## src/rtl/cram_pkg.sv

```systemverilog
// Shared types for the async CRAM controller: FSM states, request word and the registered pin bundle.
// Purely declarative: no latency, no backpressure.
package cram_pkg;
    localparam int CRAM_ADDR_W = 23;
    localparam int CRAM_DATA_W = 16;
    localparam int CRAM_A_W    = 6;

    typedef enum logic [2:0] {IDLE, ADDR, RD_DATA, WR_DATA, RECOVER} cram_state_e;

    typedef struct packed {
        logic                   write;
        logic [CRAM_ADDR_W-1:0] addr;
        logic [CRAM_DATA_W-1:0] wdata;
        logic [1:0]             be;
    } cram_req_t;

    typedef struct packed {
        logic [CRAM_A_W-1:0]    a;
        logic                   adv_n;
        logic                   ce0_n;
        logic                   ce1_n;
        logic                   oe_n;
        logic                   we_n;
        logic                   ub_n;
        logic                   lb_n;
        logic [CRAM_DATA_W-1:0] data_out;
    } cram_pins_t;

    localparam cram_pins_t PINS_RESET = '{a: '0, adv_n: 1'b1, ce0_n: 1'b1, ce1_n: 1'b1,
                                          oe_n: 1'b1, we_n: 1'b1, ub_n: 1'b1, lb_n: 1'b1,
                                          data_out: '0};

    function automatic int max2(input int x, input int y);
        return (x > y) ? x : y;
    endfunction
endpackage

```

## src/rtl/cram_if.sv

```systemverilog
// Pin-level bundle between the controller and cram_connect; data_out is driven onto dq while oe_n is high.
// Wires only: no latency, no backpressure.
interface cram_if;
    logic [cram_pkg::CRAM_A_W-1:0]    a;
    logic                             clk;
    logic                             adv_n;
    logic                             cre;
    logic                             ce0_n;
    logic                             ce1_n;
    logic                             oe_n;
    logic                             we_n;
    logic                             ub_n;
    logic                             lb_n;
    logic [cram_pkg::CRAM_DATA_W-1:0] data_out;
    logic [cram_pkg::CRAM_DATA_W-1:0] data_in;

    modport ctrl (output a, clk, adv_n, cre, ce0_n, ce1_n, oe_n, we_n, ub_n, lb_n, data_out,
                  input  data_in);
    modport phy  (input  a, clk, adv_n, cre, ce0_n, ce1_n, oe_n, we_n, ub_n, lb_n, data_out,
                  output data_in);
endinterface

```

## src/rtl/cram_phase_timer.sv

```systemverilog
// Loadable down-counter shared by every timed phase; done is high while the count sits at zero.
// Load takes effect on the next edge; no backpressure.
module cram_phase_timer #(
    parameter int W = 3
) (
    input  logic         clk,
    input  logic         rst,
    input  logic         load,
    input  logic [W-1:0] load_val,
    output logic         done
);
    logic [W-1:0] cnt;

    always_ff @(posedge clk or posedge rst) begin
        if (rst)               cnt <= '0;
        else if (load)         cnt <= load_val;
        else if (cnt != '0)    cnt <= cnt - 1'b1;
    end

    assign done = (cnt == '0);
endmodule

```

## src/rtl/cram_async_ctrl.sv

```systemverilog
// Single-outstanding async muxed-PSRAM controller; response ADDR+RD/WR+1 cycles after accept, req_ready only in IDLE.
// Optional CRAM_PERF_EN adds read/write/busy-cycle counters.
module cram_async_ctrl
    import cram_pkg::*;
#(
    parameter int ADDR_CYCLES     = 2,
    parameter int RD_CYCLES       = 6,
    parameter int WR_CYCLES       = 6,
    parameter int RECOVERY_CYCLES = 2
) (
    input  logic                   clk,
    input  logic                   reset,
    input  logic                   req_valid,
    output logic                   req_ready,
    input  logic                   req_write,
    input  logic [CRAM_ADDR_W-1:0] req_addr,
    input  logic [CRAM_DATA_W-1:0] req_wdata,
    input  logic [1:0]             req_be,
    output logic                   rsp_valid,
    output logic                   rsp_write,
    output logic [CRAM_DATA_W-1:0] rsp_rdata,
`ifdef CRAM_PERF_EN
    output logic [31:0]            perf_reads,
    output logic [31:0]            perf_writes,
    output logic [31:0]            perf_busy_cycles,
`endif
    cram_if.ctrl                   cram
);
    localparam int MAX_CYC = max2(max2(ADDR_CYCLES, RD_CYCLES), max2(WR_CYCLES, RECOVERY_CYCLES));
    localparam int CNT_W   = $clog2(MAX_CYC + 1);

    cram_state_e state_q, state_n;
    cram_req_t   req_q, req_in, req_cur;
    cram_pins_t  pins_q, pins_d;
    logic        accept, phase_done, rsp_pulse;
    logic [CNT_W-1:0] load_val;

    function automatic logic [CNT_W-1:0] phase_len(input cram_state_e s);
        case (s)
            ADDR:    return CNT_W'(ADDR_CYCLES - 1);
            RD_DATA: return CNT_W'(RD_CYCLES - 1);
            WR_DATA: return CNT_W'(WR_CYCLES - 1);
            RECOVER: return CNT_W'(RECOVERY_CYCLES - 1);
            default: return '0;
        endcase
    endfunction

    assign req_ready = (state_q == IDLE);
    assign accept    = req_valid && req_ready;
    assign req_in    = '{write: req_write, addr: req_addr, wdata: req_wdata, be: req_be};
    // Pins for ADDR are registered on the accept edge, so they must come from the live inputs then.
    assign req_cur   = accept ? req_in : req_q;
    assign rsp_pulse = (state_n == RECOVER) && (state_q != RECOVER);
    assign load_val  = phase_len(state_n);

    cram_phase_timer #(.W(CNT_W)) u_timer (
        .clk      (clk),
        .rst      (reset),
        .load     (state_n != state_q),
        .load_val (load_val),
        .done     (phase_done)
    );

    always_comb begin
        state_n = state_q;
        case (state_q)
            IDLE:             if (req_valid) state_n = ADDR;
            ADDR:             if (phase_done) state_n = req_q.write ? WR_DATA : RD_DATA;
            RD_DATA, WR_DATA: if (phase_done) state_n = RECOVER;
            RECOVER:          if (phase_done) state_n = IDLE;
            default:          state_n = IDLE;
        endcase
    end

    always_comb begin
        pins_d          = PINS_RESET;
        pins_d.a        = pins_q.a;
        pins_d.data_out = pins_q.data_out;
        if (state_n == ADDR || state_n == RD_DATA || state_n == WR_DATA) begin
            pins_d.ce0_n = req_cur.addr[CRAM_ADDR_W-1];
            pins_d.ce1_n = !req_cur.addr[CRAM_ADDR_W-1];
            pins_d.ub_n  = !req_cur.be[1];
            pins_d.lb_n  = !req_cur.be[0];
        end
        case (state_n)
            IDLE: begin
                pins_d.a        = '0;
                pins_d.data_out = '0;
            end
            ADDR: begin
                pins_d.adv_n    = 1'b0;
                pins_d.a        = req_cur.addr[21:16];
                pins_d.data_out = req_cur.addr[15:0];
            end
            RD_DATA: pins_d.oe_n = 1'b0;
            WR_DATA: begin
                pins_d.we_n     = 1'b0;
                pins_d.data_out = req_cur.wdata;
            end
            default: ;
        endcase
    end

    always_ff @(posedge clk or posedge reset) begin
        if (reset) begin
            state_q   <= IDLE;
            req_q     <= '0;
            pins_q    <= PINS_RESET;
            rsp_valid <= 1'b0;
            rsp_write <= 1'b0;
            rsp_rdata <= '0;
        end else begin
            state_q   <= state_n;
            pins_q    <= pins_d;
            rsp_valid <= rsp_pulse;
            if (accept) req_q <= req_in;
            if (rsp_pulse) rsp_write <= req_q.write;
            if (rsp_pulse && !req_q.write) rsp_rdata <= cram.data_in;
        end
    end

`ifdef CRAM_PERF_EN
    always_ff @(posedge clk or posedge reset) begin
        if (reset) begin
            perf_reads       <= '0;
            perf_writes      <= '0;
            perf_busy_cycles <= '0;
        end else begin
            if (rsp_valid && !rsp_write) perf_reads  <= perf_reads + 32'd1;
            if (rsp_valid && rsp_write)  perf_writes <= perf_writes + 32'd1;
            if (state_q != IDLE)         perf_busy_cycles <= perf_busy_cycles + 32'd1;
        end
    end
`endif

    assign cram.a        = pins_q.a;
    assign cram.clk      = 1'b0;
    assign cram.adv_n    = pins_q.adv_n;
    assign cram.cre      = 1'b0;
    assign cram.ce0_n    = pins_q.ce0_n;
    assign cram.ce1_n    = pins_q.ce1_n;
    assign cram.oe_n     = pins_q.oe_n;
    assign cram.we_n     = pins_q.we_n;
    assign cram.ub_n     = pins_q.ub_n;
    assign cram.lb_n     = pins_q.lb_n;
    assign cram.data_out = pins_q.data_out;
endmodule

```

## src/flat_wrapper.sv

```systemverilog
// flat-port wrapper written by rule: the top's interface ports become plain ports
module cram_async_ctrl_flat import cram_pkg::*;
#(
    parameter int ADDR_CYCLES     = 2,
    parameter int RD_CYCLES       = 6,
    parameter int WR_CYCLES       = 6,
    parameter int RECOVERY_CYCLES = 2
)
  (clk, reset, req_valid, req_ready, req_write, req_addr, req_wdata, req_be, rsp_valid, rsp_write, rsp_rdata, cram_a, cram_clk, cram_adv_n, cram_cre, cram_ce0_n, cram_ce1_n, cram_oe_n, cram_we_n, cram_ub_n, cram_lb_n, cram_data_out, cram_data_in);
  cram_if cram_i ();
  input  logic clk;
  input  logic reset;
  input  logic req_valid;
  output logic req_ready;
  input  logic req_write;
  input  logic [CRAM_ADDR_W-1:0] req_addr;
  input  logic [CRAM_DATA_W-1:0] req_wdata;
  input  logic [1:0] req_be;
  output logic rsp_valid;
  output logic rsp_write;
  output logic [CRAM_DATA_W-1:0] rsp_rdata;
  output wire logic [$bits(cram_i.a)-1:0] cram_a;
  output wire logic [$bits(cram_i.clk)-1:0] cram_clk;
  output wire logic [$bits(cram_i.adv_n)-1:0] cram_adv_n;
  output wire logic [$bits(cram_i.cre)-1:0] cram_cre;
  output wire logic [$bits(cram_i.ce0_n)-1:0] cram_ce0_n;
  output wire logic [$bits(cram_i.ce1_n)-1:0] cram_ce1_n;
  output wire logic [$bits(cram_i.oe_n)-1:0] cram_oe_n;
  output wire logic [$bits(cram_i.we_n)-1:0] cram_we_n;
  output wire logic [$bits(cram_i.ub_n)-1:0] cram_ub_n;
  output wire logic [$bits(cram_i.lb_n)-1:0] cram_lb_n;
  output wire logic [$bits(cram_i.data_out)-1:0] cram_data_out;
  input wire logic [$bits(cram_i.data_in)-1:0] cram_data_in;
  assign cram_a = cram_i.a;
  assign cram_clk = cram_i.clk;
  assign cram_adv_n = cram_i.adv_n;
  assign cram_cre = cram_i.cre;
  assign cram_ce0_n = cram_i.ce0_n;
  assign cram_ce1_n = cram_i.ce1_n;
  assign cram_oe_n = cram_i.oe_n;
  assign cram_we_n = cram_i.we_n;
  assign cram_ub_n = cram_i.ub_n;
  assign cram_lb_n = cram_i.lb_n;
  assign cram_data_out = cram_i.data_out;
  assign cram_i.data_in = cram_data_in;
  cram_async_ctrl #(.ADDR_CYCLES(ADDR_CYCLES), .RD_CYCLES(RD_CYCLES), .WR_CYCLES(WR_CYCLES), .RECOVERY_CYCLES(RECOVERY_CYCLES)) u_core (.clk(clk), .reset(reset), .req_valid(req_valid), .req_ready(req_ready), .req_write(req_write), .req_addr(req_addr), .req_wdata(req_wdata), .req_be(req_be), .rsp_valid(rsp_valid), .rsp_write(rsp_write), .rsp_rdata(rsp_rdata), .cram(cram_i));
endmodule
```

## config.mk

```make
export PLATFORM = asap7
export DESIGN_NAME = cram_async_ctrl_flat
export DESIGN_NICKNAME = d
export VERILOG_FILES = /design/src/rtl/cram_pkg.sv /design/src/rtl/cram_if.sv /design/src/rtl/cram_phase_timer.sv /design/src/rtl/cram_async_ctrl.sv /design/src/flat_wrapper.sv
export SDC_FILE = /design/constraint.sdc
export NUM_CORES = 1
export LEC_CHECK = 0
export BUFFER_PORTS_ARGS = -buffer_cell BUFx2_ASAP7_75t_R
export CAP_MARGIN = 10
export CORE_AREA = 1 1 9.2 17.5
export CORNER = BC
export CTS_CLUSTER_DIAMETER = 5
export DETAILED_ROUTE_END_ITERATION = 8
export DIE_AREA = 0 0 10.2 18.5
export PLACE_DENSITY = 0.71
export SLEW_MARGIN = 10
export SYNTH_ARGS = -nofsm -noshare
export SYNTH_HDL_FRONTEND = slang
export SYNTH_HIERARCHICAL = 1
export SYNTH_MINIMUM_KEEP_SIZE = 0
export SYNTH_SLANG_ARGS = --single-unit
```

## constraint.sdc

```tcl
# times in ps, capacitances in fF
create_clock -name clk -period 480 [get_ports clk]
set_clock_uncertainty 15 [all_clocks]
set_input_delay 24 -clock clk [delete_from_list [all_inputs] [get_ports clk]]
set_output_delay 24 -clock clk [all_outputs]
set_load 1 [all_outputs]
```

## After elaboration in Yosys (flattened, before gate mapping)

Cells that the tools add are included.

| cells by class | value |
|---|---|
| equal/unequal tests | 10 |
| reductions and logical operators | 19 |
| $add $sub $neg | 1 |
| muxes and demuxes | 17 |

Operators by type and width:

| cell | number |
|---|---|
| one-hot mux 16 bit (3 select lines) | 1 |
| two-way mux 41 bit | 1 |
| two-way mux 3 bit | 6 |
| == test 3 x 2 -> 1 bit (second input constant) | 4 |
| one-hot mux 3 bit (4 select lines) | 1 |
| one-hot mux 6 bit (2 select lines) | 1 |
| zero test 3 bit | 3 |
| == test 3 x 1 -> 1 bit (second input constant) | 2 |
| == test 3 bit (second input constant) | 2 |
| one-hot mux 3 bit (2 select lines) | 1 |
| nonzero test 3 bit | 2 |
| OR reduction 2 bit | 3 |
| zero test 1 bit | 4 |
| two-way mux 1 bit | 4 |
| two-way mux 2 bit | 2 |
| nonzero test 2 bit | 2 |
| logical AND 1 bit | 3 |
| != test 3 bit | 1 |
| != test 3 bit (second input constant) | 1 |
| subtractor 3 x 1 -> 3 bit (second input constant) | 1 |
| logical OR 1 bit | 2 |

| storage, ports and cells | value |
|---|---|
| logic and storage cells | 65 |
| input port bits | 61 |
| bits in registers | 95 |
| output and inout bits | 50 |

## Longest topological paths before layout

Gate-level depths: netlist of the first run.

| depth | value |
|---|---|
| word-level depth | 7 |
| gate-level depth with buffers | 8 |
| gate-level depth less buffers | 6 |

## Hierarchy

Netlist of the first run, hierarchy kept.

Modules (own cells, without submodules):

| module | cells each | sequential area each (µm²) | area each (µm²) | instances |
|---|---|---|---|---|
| cram_async_ctrl | 396 | 34.875 | 61.790 | 1 |
| cram_phase_timer | 17 | 1.137 | 2.274 | 1 |

## Worst setup path after synthesis of the first run

No wires, ideal clock.

| timing | value |
|---|---|
| path type | register to register |
| start | register u_core.u_timer.cnt[0] |
| end | register u_core.pins_q (netlist bit u_core/cram.data_out[2]) |
| clock period less this slack | 232.7 ps |
| cell stages (with the launch flop) | 8 |
| library setup time | 15.1 ps |
| arrival | 202.6 ps |
| required time | 449.9 ps |
| path slack | 247.3 ps |
| buffers on the path | 1 |
| cell sequence | DFFASRHQNx1 -> AND3x1 -> INVx1 -> OR3x1 -> AOI21x1 -> BUFx2 -> AOI22x1 -> AOI21x1 |

| on the way | value |
|---|---|
| longest elaborated chain between the ends | 5 |
| elaborated cells on any way between the ends | 10 |
| those cells by class | eq/ne: 2; mux: 5; reduce/logical: 3 |

Ends and longest elaborated chain:

| item | line | source |
|---|---|---|
| start, declared | cram_phase_timer.sv:12 | `logic [W-1:0] cnt;` |
| start signal, assigned | cram_phase_timer.sv:16 | `else if (load) cnt <= load_val;` |
| start signal, assigned | cram_phase_timer.sv:17 | `else if (cnt != '0) cnt <= cnt - 1'b1;` |
| zero test 3 bit * | cram_phase_timer.sv:20 | `assign done = (cnt == '0);` |
| named net u_core.phase_done | cram_async_ctrl.sv:35 | `logic accept, phase_done, rsp_pulse;` |
| two-way mux 3 bit, on equally long branches | cram_async_ctrl.sv:70, cram_async_ctrl.sv:68, cram_async_ctrl.sv:69 |  |
| one-hot mux 3 bit (4 select lines) * | cram_async_ctrl.sv:66 | `case (state_q)` |
| == test 3 x 2 -> 1 bit (tied with other cells) | cram_async_ctrl.sv:85 | `case (state_n)` |
| one-hot mux 16 bit (3 select lines) / nonzero test 3 bit (equally long branches) | - |  |
| end signal, assigned | cram_async_ctrl.sv:114 | `pins_q <= pins_d;` |
| end, declared | cram_async_ctrl.sv:34 | `cram_pins_t pins_q, pins_d;` |

The timed path passes the listed nets; every way through them passes the cells marked *.
A chain may end at the register's enable or synchronous reset.

## Worst setup path after layout of the first run

| timing | value |
|---|---|
| start | register u_core.state_q[1] |
| end | register u_core.rsp_rdata[0] |

| on the way | value |
|---|---|
| longest elaborated chain between the ends | 6 |
| elaborated cells on any way between the ends | 15 |
| those cells by class | eq/ne: 6; mux: 5; reduce/logical: 4 |

Ends and longest elaborated chain:

| item | line | source |
|---|---|---|
| start, declared | cram_async_ctrl.sv:32 | `cram_state_e state_q, state_n;` |
| start signal, assigned | cram_async_ctrl.sv:113 | `state_q <= state_n;` |
| == test 3 x 2 -> 1 bit | cram_async_ctrl.sv:66 |  |
| OR reduction 2 bit | cram_async_ctrl.sv:66 |  |
| one-hot mux 3 bit (4 select lines) | cram_async_ctrl.sv:66 |  |
| == test 3 bit | cram_async_ctrl.sv:53 | `assign rsp_pulse = (state_n == RECOVER) && (state_q != RECOVER);` |
| logical AND 1 bit * | cram_async_ctrl.sv:53 |  |
| logical AND 1 bit * | cram_async_ctrl.sv:118 | `if (rsp_pulse && !req_q.write) rsp_rdata <= cram.data_in;` |
| end signal, assigned | cram_async_ctrl.sv:118 |  |
| end, declared | cram_async_ctrl.sv:21 | `output logic [CRAM_DATA_W-1:0] rsp_rdata,` |

Mark *: on every way between the ends. The rest lies on a longest branch, timed or not.

==> results.json, run 1 <==
{
  "status": "complete, no violations",
  "die_y_um": 18.5,
  "drive_above_1_share": 0.505,
  "yosys-top-cells-area": "DFFASRHQNx1 (56%), OA21x2 (6.5%), NOR2x1 (6.4%), AO21x2 (5.6%), AO21x1 (4.8%)",
  "cts-buffers-inserted": 9,
  "r2r_slack_ps": 191,
  "antenna_cells": 0,
  "fin_nets": 842,
  "rsz0062_at_grt": "false",
  "drt_iter0_drc": 115,
  "crit_buf_inv": 2,
  "routed-via-count": 5068,
  "cts-htree-levels": 3,
  "worst_slew_pin_slew_ps": 196,
  "slew_headroom": 0.387,
  "power_density_mw_per_mm2": 19000,
  "hold_viol_final": 0,
  "p_leak_uw": 0.0410,
  "area_growth_pct": 44.0,
  "dpl.hpwl_um": 944,
  "tns_ps": 0,
  "worstSetupStartpointType": "register",
  "avgSynthCellArea_um2": 0.155,
  "r2r_end": "u_core/rsp_rdata[0]",
  "grt_pass1_vias": 5026,
  "yosys.area.top_type": "DFFASRHQNx1",
  "synth_top_cell_area_share": 0.562,
  "min_to": "u_core/cram.lb_n",
  "ioPinCount": 111,
  "yosys.cell_types.count": 26,
  "cp-end-kind": "register",
  "reg2regPathDepth": 5,
  "post-route-period-util": 0.601,
  "finalMaxSlewViolations": 0,
  "syn_inst": 413,
  "cts_setup_buffers": 0,
  "post-route-min-period_ps": 289,
  "root_buffer": "BUFx4",
  "grt-ovfl-total": 0,
  "dieArea_um2": 189,
  "multi_input_area_um2": 22.3,
  "whs_path_depth": 4,
  "async_reset_ff_frac": 1.00,
  "final_common_cell": "BUFx2",
  "setup_violations": 0,
  "io_buffers": 108,
  "num-fill-cells": 671,
  "max_stage_delay_ps": 69,
  "routed_via_density": 5.59,
  "worst_ep_arrival_time_ps": 310,
  "drc_errors": 0,
  "crit_family": "simple AND/OR/NAND/NOR gates",
  "ir_worst_vdd_mv": 4.88,
  "holdCritStartpoint": "req_valid",
  "ant_nets": 0,
  "maxCapViolCount": 0,
  "critPathRequiredTime_ps": 502,
  "grt.total_usage": 0.0918,
  "crit_path_top_delay_cell": "NAND2x1",
  "ys.flop_type": "DFFASRHQNx1",
  "die_x_um": 10.2,
  "place_congestion": 0.548,
  "r2r-start": "u_core/state_q[1]",
  "hp-class": "in2reg",
  "final_cell_mix": "BUFx2 (288), DFFASRHQNx1 (95), TIEHIx1 (95)",
  "grt_max_degree": 52,
  "wl_per_cell_um": 1.51,
  "fmax_mhz": 3460,
  "drt-pass1-iter-count": 3,
  "start_util": 0.485,
  "netlist_area_um2": 64.1,
  "path_class": "reg2reg",
  "cts_sinks": 95,
  "clk_path_buf_depth": 2,
  "regArea_um2": 36.0,
  "cts_tree": "done",
  "clk_pin_slew_ps": 22,
  "final_cells": 906,
  "ys_seq_area_frac": 0.562,
  "clk_latency_ps": 49,
  "grt_pass1_wl_um": 2260,
  "worstPathCellList": "INVx1, AND3x1, NAND2x1, OA21x2, BUFx2",
  "num_rows": 60,
  "ys_ff_latch": 95,
  "dpl.cell_count": 711,
  "crit_fanout": 20,
  "core_um2": 132,
  "ys_warn_count": 34,
  "drt-total-wl_um": 1370
}
-- through the flow --
stage / hold slack, ps / util / power, uW / setup WS (ps) / instance area (um2)
6_report: 1.79 / 0.698 / 1760 / 191 / 92.2
2_1_floorplan: -0.281 / - / 1330 / 193 / 68.2
5_1_grt: 1.12 / 0.698 / 1820 / 183 / 92.2
4_1_cts: -25.5 / 0.681 / 1730 / 194 / 90.0
3_5_place_dp: 18.6 / 0.585 / 1450 / 202 / 77.3
3_3_place_gp: 17.0 / 0.584 / 1430 / 204 / 77.1
-- layer usage --
metal / routed length (um) / vias to the layer above / global-route usage
M6: 0 / 0 / 0
M4: 118 / 60 / 0.0351
M7: 0 / - / 0
M3: 735 / 271 / 0.199
M2: 461 / 2770 / 0.182
M5: 55 / 0 / 0.0330
M1: - / 1967 / -
-- worst register-to-register path, stage delays in order (launching register included) --
cell and delay, ps:
DFFASRHQNx1 67, INVx1 25, AND3x1 52, NAND2x1 72, OA21x2 32, BUFx2 13
-- kinds of logic after synthesis --
family                 after synthesis  share of synthesized area
AO/OA/AOI/OAI                      150                      0.248
flip-flops                          95                      0.562
buffers and inverters               92                     0.0874
AND/OR/NAND/NOR                     73                      0.101
other                                3                    0.00205
-- sequential cells by signal, indices dropped and copies added (netlist names) --
signal and count:
u_core/req_q 42, u_core/cram.data_out 16, u_core/rsp_rdata 16, u_core/cram.a 6, u_core/state_q 3, u_core/u_timer/cnt 3, u_core/cram.adv_n 1, u_core/cram.ce0_n 1
u_core/cram.ce1_n 1, u_core/cram.lb_n 1, u_core/cram.oe_n 1, u_core/cram.ub_n 1, u_core/cram.we_n 1, u_core/rsp_valid 1, u_core/rsp_write 1
-- layout make-up --
cell class,instances,area share
tap,120,0.0379
timing repair buffer,291,0.232
multi-input combinational,223,0.242
clock buffer,11,0.0126
inverter,63,0.0303
tie,98,0.0465
clock inverter,5,0.00759
sequential,95,0.390
-- where the power goes --
group          total (uW)  internal [uW]  switching (uW)
sequential            601            514            86.9
combinational         984            517             467
clock                 172           65.1             107
total                1760           1100             660
-- cells in the mapped netlist, types with 2 or more instances --
cell type	instances
AND3x1	7
OA211x2	3
OA21x2	41
INVx2	2
BUFx2	15
AOI21x1	18
OR2x2	3
NOR2x1	47
AO21x1	35
TIEHIx1	2
AOI22x1	16
BUFx3	7
AO21x2	35
INVx1	61
NAND2x1	9
DFFASRHQNx1	95
OR3x1	3
BUFx6f	5
AND2x2	2
-- worst max path at each step --
stage                      startpoint                 endpoint  depth (start not counted)
floorplan                       reset        u_core/cram.adv_n                          1
finish              u_core/state_q[1]      u_core/rsp_rdata[0]                          5
detailed placement  u_core/state_q[2]  u_core/cram.data_out[2]                          5
global route        u_core/state_q[1]      u_core/rsp_rdata[1]                          5
CTS                 u_core/state_q[2]        u_core/cram.ce1_n                          6
global placement    u_core/state_q[2]  u_core/cram.data_out[6]                          6
-- repair_timing --
item	in CTS	in global routing
setup endpoints to repair	0	0
hold buffers	148	31
gates resized for setup	0	0
endpoints found under the hold margin	91	22
(Power assumes the default switching activity.)
==> run 2, diff against run 1 <==
- ABC_AREA: default -> 1
- CORE_AREA: 1 1 9.2 17.5 -> 1 1 9.6 18.3
- DIE_AREA: 0 0 10.2 18.5 -> 0 0 10.6 19.3
- PLACE_DENSITY: 0.71 -> 0.73
- clock period: 480 -> 240 ps (I/O delays scaled with it)
==> run 2 against run 1 <==
Cell area increased by 14%. Sequential share of layout area decreased by 4.7 points. Sequential cell count unchanged. Core utilization grew 2.4 points. Worst hold slack lost 0.74 ps. Critical path depth increased by 5. Total power increased by 97%. Cell count grew 19%. First-iteration DRC count is 38% lower. Largest power group unchanged.
==> results.json, run 2 <==
{
  "status": "complete, no violations",
  "synth_top_cell_area_share": 0.513,
  "io_buffers": 108,
  "reg2regPathDepth": 10,
  "post-route-min-period_ps": 232,
  "grt-ovfl-total": 0,
  "switching_share": 0.434,
  "grt_pass1_vias": 5801,
  "max_flop_register": "u_core/req_q",
  "power.switching_uw": 1500,
  "grt.total_usage": 0.0962,
  "cts-buffers-inserted": 9,
  "crit_fanout": 6,
  "worst_slew_pin_slew_ps": 122,
  "synth_most_common_cell": "NAND2x1",
  "slew_headroom": 0.618,
  "tns_ps": 0,
  "place_congestion": 0.543,
  "ant_nets": 0,
  "regArea_um2": 36.0,
  "intPower_uw": 1960,
  "r2r_slack_ps": 8,
  "avgSynthCellArea_um2": 0.139,
  "worst_ep_arrival_time_ps": 252,
  "combinationalPowerShare": 0.606,
  "ys_warn_count": 34,
  "finalMaxSlewViolations": 0,
  "worstSetupStartpointType": "register",
  "cts_sinks": 95,
  "largest_reg_flops": 42,
  "yosys.area.top_type": "DFFASRHQNx1",
  "dpl.hpwl_um": 1070,
  "p_leak_uw": 0.0521,
  "grt_pass1_wl_um": 2550,
  "r2r_end": "u_core/cram.data_out[8]",
  "drt-total-wl_um": 1580,
  "holdWs_ps": 1.05,
  "die_y_um": 19.3,
  "seqPwrFrac": 0.300,
  "critPathRequiredTime_ps": 260,
  "ys_ff_latch": 95,
  "netlist_area_um2": 70.2,
  "antenna_cells": 0,
  "post-route-period-util": 0.966,
  "num-fill-cells": 713,
  "min_to": "u_core/req_q[20]",
  "fin_nets": 1006,
  "ys_seq_area_frac": 0.513,
  "core_um2": 145,
  "clk_path_buf_depth": 2,
  "hp-class": "in2reg",
  "grt_max_degree": 35,
  "maxCapViolCount": 0,
  "ys.flop_type": "DFFASRHQNx1",
  "wl_per_cell_um": 1.47,
  "ioPinCount": 111,
  "clk_latency_ps": 50,
  "die_x_um": 10.6,
  "cp-end-kind": "register",
  "ir_worst_vdd_mv": 12.4,
  "dieArea_um2": 205,
  "syn_inst": 504,
  "drive_above_1_share": 0.414,
  "setup_violations": 0,
  "routed_via_density": 5.27,
  "routed-via-count": 5664,
  "clk_pin_slew_ps": 23,
  "power_density_mw_per_mm2": 33000,
  "async_reset_ff_frac": 1.00,
  "whs_path_depth": 6,
  "holdCritStartpoint": "req_addr[2]",
  "synthTopCellsByCount": "NAND2x1 (150), INVx1 (105), DFFASRHQNx1 (95)",
  "drc_errors": 0,
  "yosys-top-cells-area": "DFFASRHQNx1 (51%), NAND2x1 (19%), NAND3x1 (7.5%), INVx1 (6.5%), AO21x1 (3.5%)",
  "area_growth_pct": 49.3,
  "yosys.cell_types.count": 24,
  "drt-pass1-iter-count": 4,
  "cts-htree-levels": 3,
  "drt_iter0_drc": 71,
  "path_class": "reg2reg",
  "start_util": 0.484,
  "pwr-share-clk": 0.094,
  "cts_tree": "done",
  "hold_viol_final": 0,
  "multi_input_area_um2": 27.6,
  "r2r-start": "u_core/u_timer/cnt[2]",
  "fmax_mhz": 4310,
  "final_common_cell": "BUFx2",
  "final_cell_mix": "BUFx2 (322), NAND2x1 (149), INVx1 (103)",
  "root_buffer": "BUFx4",
  "num_rows": 63
}
run 2: through the flow:
step	power [uW]	setup WS [ps]	area [um2]	utilization	std cells
after floorplan	2450	-3.75	74.6	-	599
after global placement	2790	12.6	86.8	0.598	836
after detailed placement	2820	6.53	86.8	0.598	836
after CTS	3350	4.04	101	0.695	1024
after global routing	3580	-0.836	105	0.723	1075
final	3460	8.12	105	0.723	1075
run 2: critical path, stage by stage, from the launching register on:
cell and delay, ps:
DFFASRHQNx1 57, INVx6 11, NOR2x2 15, INVx3 13
NOR2x1 10, NAND2x1 10, NAND2x1 13, AOI21x1 24
BUFx3 24, NAND2x1 9, NAND3x1 13
run 2: kinds of logic (layout without fill, tap and decap cells):
family / count (synthesis) / count (layout) / synth area share
other: 3 / 98 / 0.00187
buffers and inverters: 130 / 480 / 0.0940
DFF: 95 / 95 / 0.513
AOI/OAI and AO/OA: 51 / 51 / 0.0716
and+or+nand+nor: 225 / 225 / 0.320
run 2: area by class of cell:
| class | count | share of cell area |
|---|---|---|
| clock inverter | 5 | 0.00389 |
| timing repair buffer | 357 | 0.257 |
| clock buffer | 10 | 0.0104 |
| sequential | 95 | 0.343 |
| inverter | 108 | 0.0464 |
| multi-input combinational | 276 | 0.263 |
| tap | 126 | 0.0350 |
| tie | 98 | 0.0409 |
run 2: metal layers:
layer / global-route usage / vias to the layer above / routed length (um)
M7: 0 / - / 0
M6: 0 / 0 / 0
M5: 0.0362 / 0 / 63
M4: 0.0238 / 66 / 113
M3: 0.233 / 282 / 925
M2: 0.170 / 3048 / 476
M1: - / 2268 / -
run 2: how the worst max path moves through the flow:
| stage | depth (start not counted) | endpoint | slack, ps | start |
|---|---|---|---|---|
| final | 10 | u_core/cram.data_out[8] | 8 | u_core/u_timer/cnt[2] |
| after global routing | 8 | u_core/cram.data_out[15] | -0.8 | u_core/state_q[0] |
| after CTS | 10 | u_core/cram.data_out[3] | 4 | u_core/u_timer/cnt[1] |
| after detailed placement | 10 | u_core/u_timer/cnt[1] | 7 | u_core/u_timer/cnt[1] |
| after global placement | 10 | u_core/u_timer/cnt[1] | 13 | u_core/u_timer/cnt[1] |
| after floorplan | 10 | u_core/cram.data_out[15] | -4 | u_core/u_timer/cnt[0] |
run 2: power by group through the flow:
stage               sequential, uW  combinational (uW)  clock [uW]
floorplan                     1050                1400           0
global placement              1050                1740           0
detailed placement            1060                1770           0
CTS                           1040                1980         329
global route                  1050                2190         344
finish                        1040                2100         326
run 2: timing repair:
item / 4_1_cts / 5_1_grt
hold buffers: 173 / 41
endpoints found under the hold margin: 118 / 21
resized for setup: 0 / 3
endpoints found under the setup margin: 0 / 21
setup buffers: 0 / 9
==> run 3, diff against run 2 <==
- BUFFER_PORTS_ARGS: -buffer_cell BUFx2_ASAP7_75t_R -> -buffer_cell BUFx3_ASAP7_75t_R
==> run 3 against run 2 <==
Sequential share of layout area is 0.63 points lower. Non-clock buffer count is 2 higher. Cell count increased by 0.28%. Total power grew 1.9%. Worst hold slack improved by 0.29 ps. Critical path type unchanged. Largest power group unchanged. Clock power rose by 13%. Critical path depth fell by 2. Die area did not move.
==> results.json, run 3 (same netlist as run 2, synthesis figures left out) <==
{
  "crit_path_top_delay_cell": "DFFASRHQNx1",
  "utilization": 0.736,
  "combinationalPowerShare": 0.601,
  "cts-buffers-inserted": 9,
  "worst_ep_arrival_time_ps": 254,
  "largest_reg_flops": 42,
  "seqPwrFrac": 0.295,
  "crit_fanout": 20,
  "fmax_mhz": 4280,
  "status": "complete, no violations",
  "clk_path_buf_depth": 2,
  "post-route-period-util": 0.972,
  "drt_iter0_drc": 82,
  "pwr-share-clk": 0.104,
  "ioPinCount": 111,
  "max_flop_register": "u_core/req_q",
  "area_growth_pct": 52.1,
  "finalMaxSlewViolations": 0,
  "grt-ovfl-total": 0,
  "drc_errors": 0,
  "grt_max_degree": 30,
  "cts_sinks": 95,
  "fin_nets": 1008,
  "hp-class": "in2reg",
  "clk_latency_ps": 49,
  "crit_family": "simple AND/OR/NAND/NOR gates",
  "worstPathCellList": "NAND2x1, NOR2x2, NAND2x2, BUFx6f, NAND2x1, NAND2x1, NAND2x1, NAND3x1",
  "ant_nets": 0,
  "grt.total_usage": 0.0950,
  "cts_tree": "done",
  "worstSetupStartpointType": "register",
  "p_leak_uw": 0.0552,
  "wl_per_cell_um": 1.48,
  "drt-total-wl_um": 1600,
  "place_congestion": 0.531,
  "final_cell_mix": "BUFx2 (221), NAND2x1 (149), BUFx3 (131)",
  "r2r-start": "u_core/state_q[1]",
  "r2r_end": "u_core/cram.data_out[3]",
  "switching_share": 0.424,
  "routed_via_density": 5.26,
  "min_to": "u_core/req_q[4]",
  "grt_pass1_vias": 5552,
  "setup_violations": 0,
  "tns_ps": 0,
  "holdCritStartpoint": "req_wdata[2]",
  "num_rows": 63,
  "slew_headroom": 0.686,
  "cpMostUsedCell": "NAND2x1",
  "max_stage_delay_ps": 57,
  "root_buffer": "BUFx4",
  "hold_viol_final": 0,
  "holdWs_ps": 1.34,
  "power.switching_uw": 1500,
  "critPathRequiredTime_ps": 260,
  "cts-htree-levels": 3,
  "reg2regPathDepth": 8,
  "maxCapViolCount": 0,
  "drive_above_1_share": 0.416,
  "start_util": 0.484,
  "clk_pin_slew_ps": 21,
  "grt_pass1_wl_um": 2500,
  "crit_buf_inv": 1,
  "path_class": "reg2reg",
  "dpl.hpwl_um": 1040,
  "worst_slew_pin_slew_ps": 101,
  "power_density_mw_per_mm2": 33000,
  "ir_worst_vdd_mv": 10.1,
  "post-route-min-period_ps": 233,
  "final_common_cell": "BUFx2",
  "num-fill-cells": 725,
  "intPower_uw": 2030,
  "die_x_um": 10.6,
  "cp-end-kind": "register",
  "io_buffers": 108,
  "routed-via-count": 5671,
  "rsz0062_at_grt": "false",
  "drt-pass1-iter-count": 2,
  "r2r_slack_ps": 7,
  "core_um2": 145,
  "dieArea_um2": 205,
  "die_y_um": 19.3,
  "whs_path_depth": 6,
  "antenna_cells": 0
}
-- run 3: cell types whose count changed in the layout (fill, tap and decap cells not counted), sizes merged --
cell	change
INV	-1
BUF	+4
-- run 3: final cells by class --
| class | count | area [um2] | area share |
|---|---|---|---|
| timing repair buffer | 359 | 28.6 | 0.268 |
| sequential | 95 | 36.0 | 0.337 |
| tie | 98 | 4.29 | 0.0401 |
| inverter | 108 | 4.87 | 0.0456 |
| tap | 126 | 3.67 | 0.0344 |
| clock inverter | 4 | 0.321 | 0.00300 |
| multi-input combinational | 276 | 27.6 | 0.258 |
| clock buffer | 12 | 1.50 | 0.0141 |
-- run 3: routing by layer --
layer / GRT usage / wire length, um / part of all wire
M7: 0 / 0 / 0
M6: 0 / 0 / 0
M5: 0.0314 / 53 / 0.033
M4: 0.0260 / 130 / 0.081
M3: 0.227 / 931 / 0.58
M2: 0.174 / 480 / 0.30
-- run 3: worst max path at each step --
| stage | slack [ps] | cells past startpoint | from | endpoint |
|---|---|---|---|---|
| 2_1_floorplan | -4 | 10 | u_core/u_timer/cnt[0] | u_core/cram.data_out[15] |
| 3_3_place_gp | 13 | 10 | u_core/u_timer/cnt[1] | u_core/u_timer/cnt[1] |
| 3_5_place_dp | 7 | 10 | u_core/u_timer/cnt[1] | u_core/u_timer/cnt[1] |
| 4_1_cts | 4 | 10 | u_core/u_timer/cnt[1] | u_core/u_timer/cnt[1] |
| 5_1_grt | 0.2 | 8 | u_core/state_q[1] | u_core/cram.data_out[3] |
| 6_report | 7 | 8 | u_core/state_q[1] | u_core/cram.data_out[3] |
-- run 3: worst register-to-register path: cells and delay by family, from the launching register on --
family,cells,stage delay [ps]
flip-flops,1,57
AND/OR/NAND/NOR,7,119
buffers and inverters,1,29
-- run 3: repair_timing --
item	CTS	global route
gates resized for setup	0	1
hold buffers	172	49
setup buffers	0	6
endpoints found under the hold margin	113	29
setup endpoints to repair	0	17
-- run 3: metrics by stage --
step / worst slack (ps) / total power, uW / std cells / cell area [um2]
after detailed placement: 7.20 / 2870 / 835 / 88.4
after global routing: 0.245 / 3650 / 1078 / 107
after global placement: 12.7 / 2840 / 835 / 88.4
final: 6.62 / 3530 / 1078 / 107
after CTS: 4.13 / 3450 / 1023 / 103
after floorplan: -3.75 / 2450 / 599 / 74.6
-- run 3: power groups by stage --
stage | logic [uW] | clock network, uW | registers, uW
2_1_floorplan | 1400 | 0 | 1050
3_3_place_gp | 1790 | 0 | 1050
3_5_place_dp | 1820 | 0 | 1060
4_1_cts | 2040 | 370 | 1040
5_1_grt | 2210 | 387 | 1050
6_report | 2120 | 368 | 1040
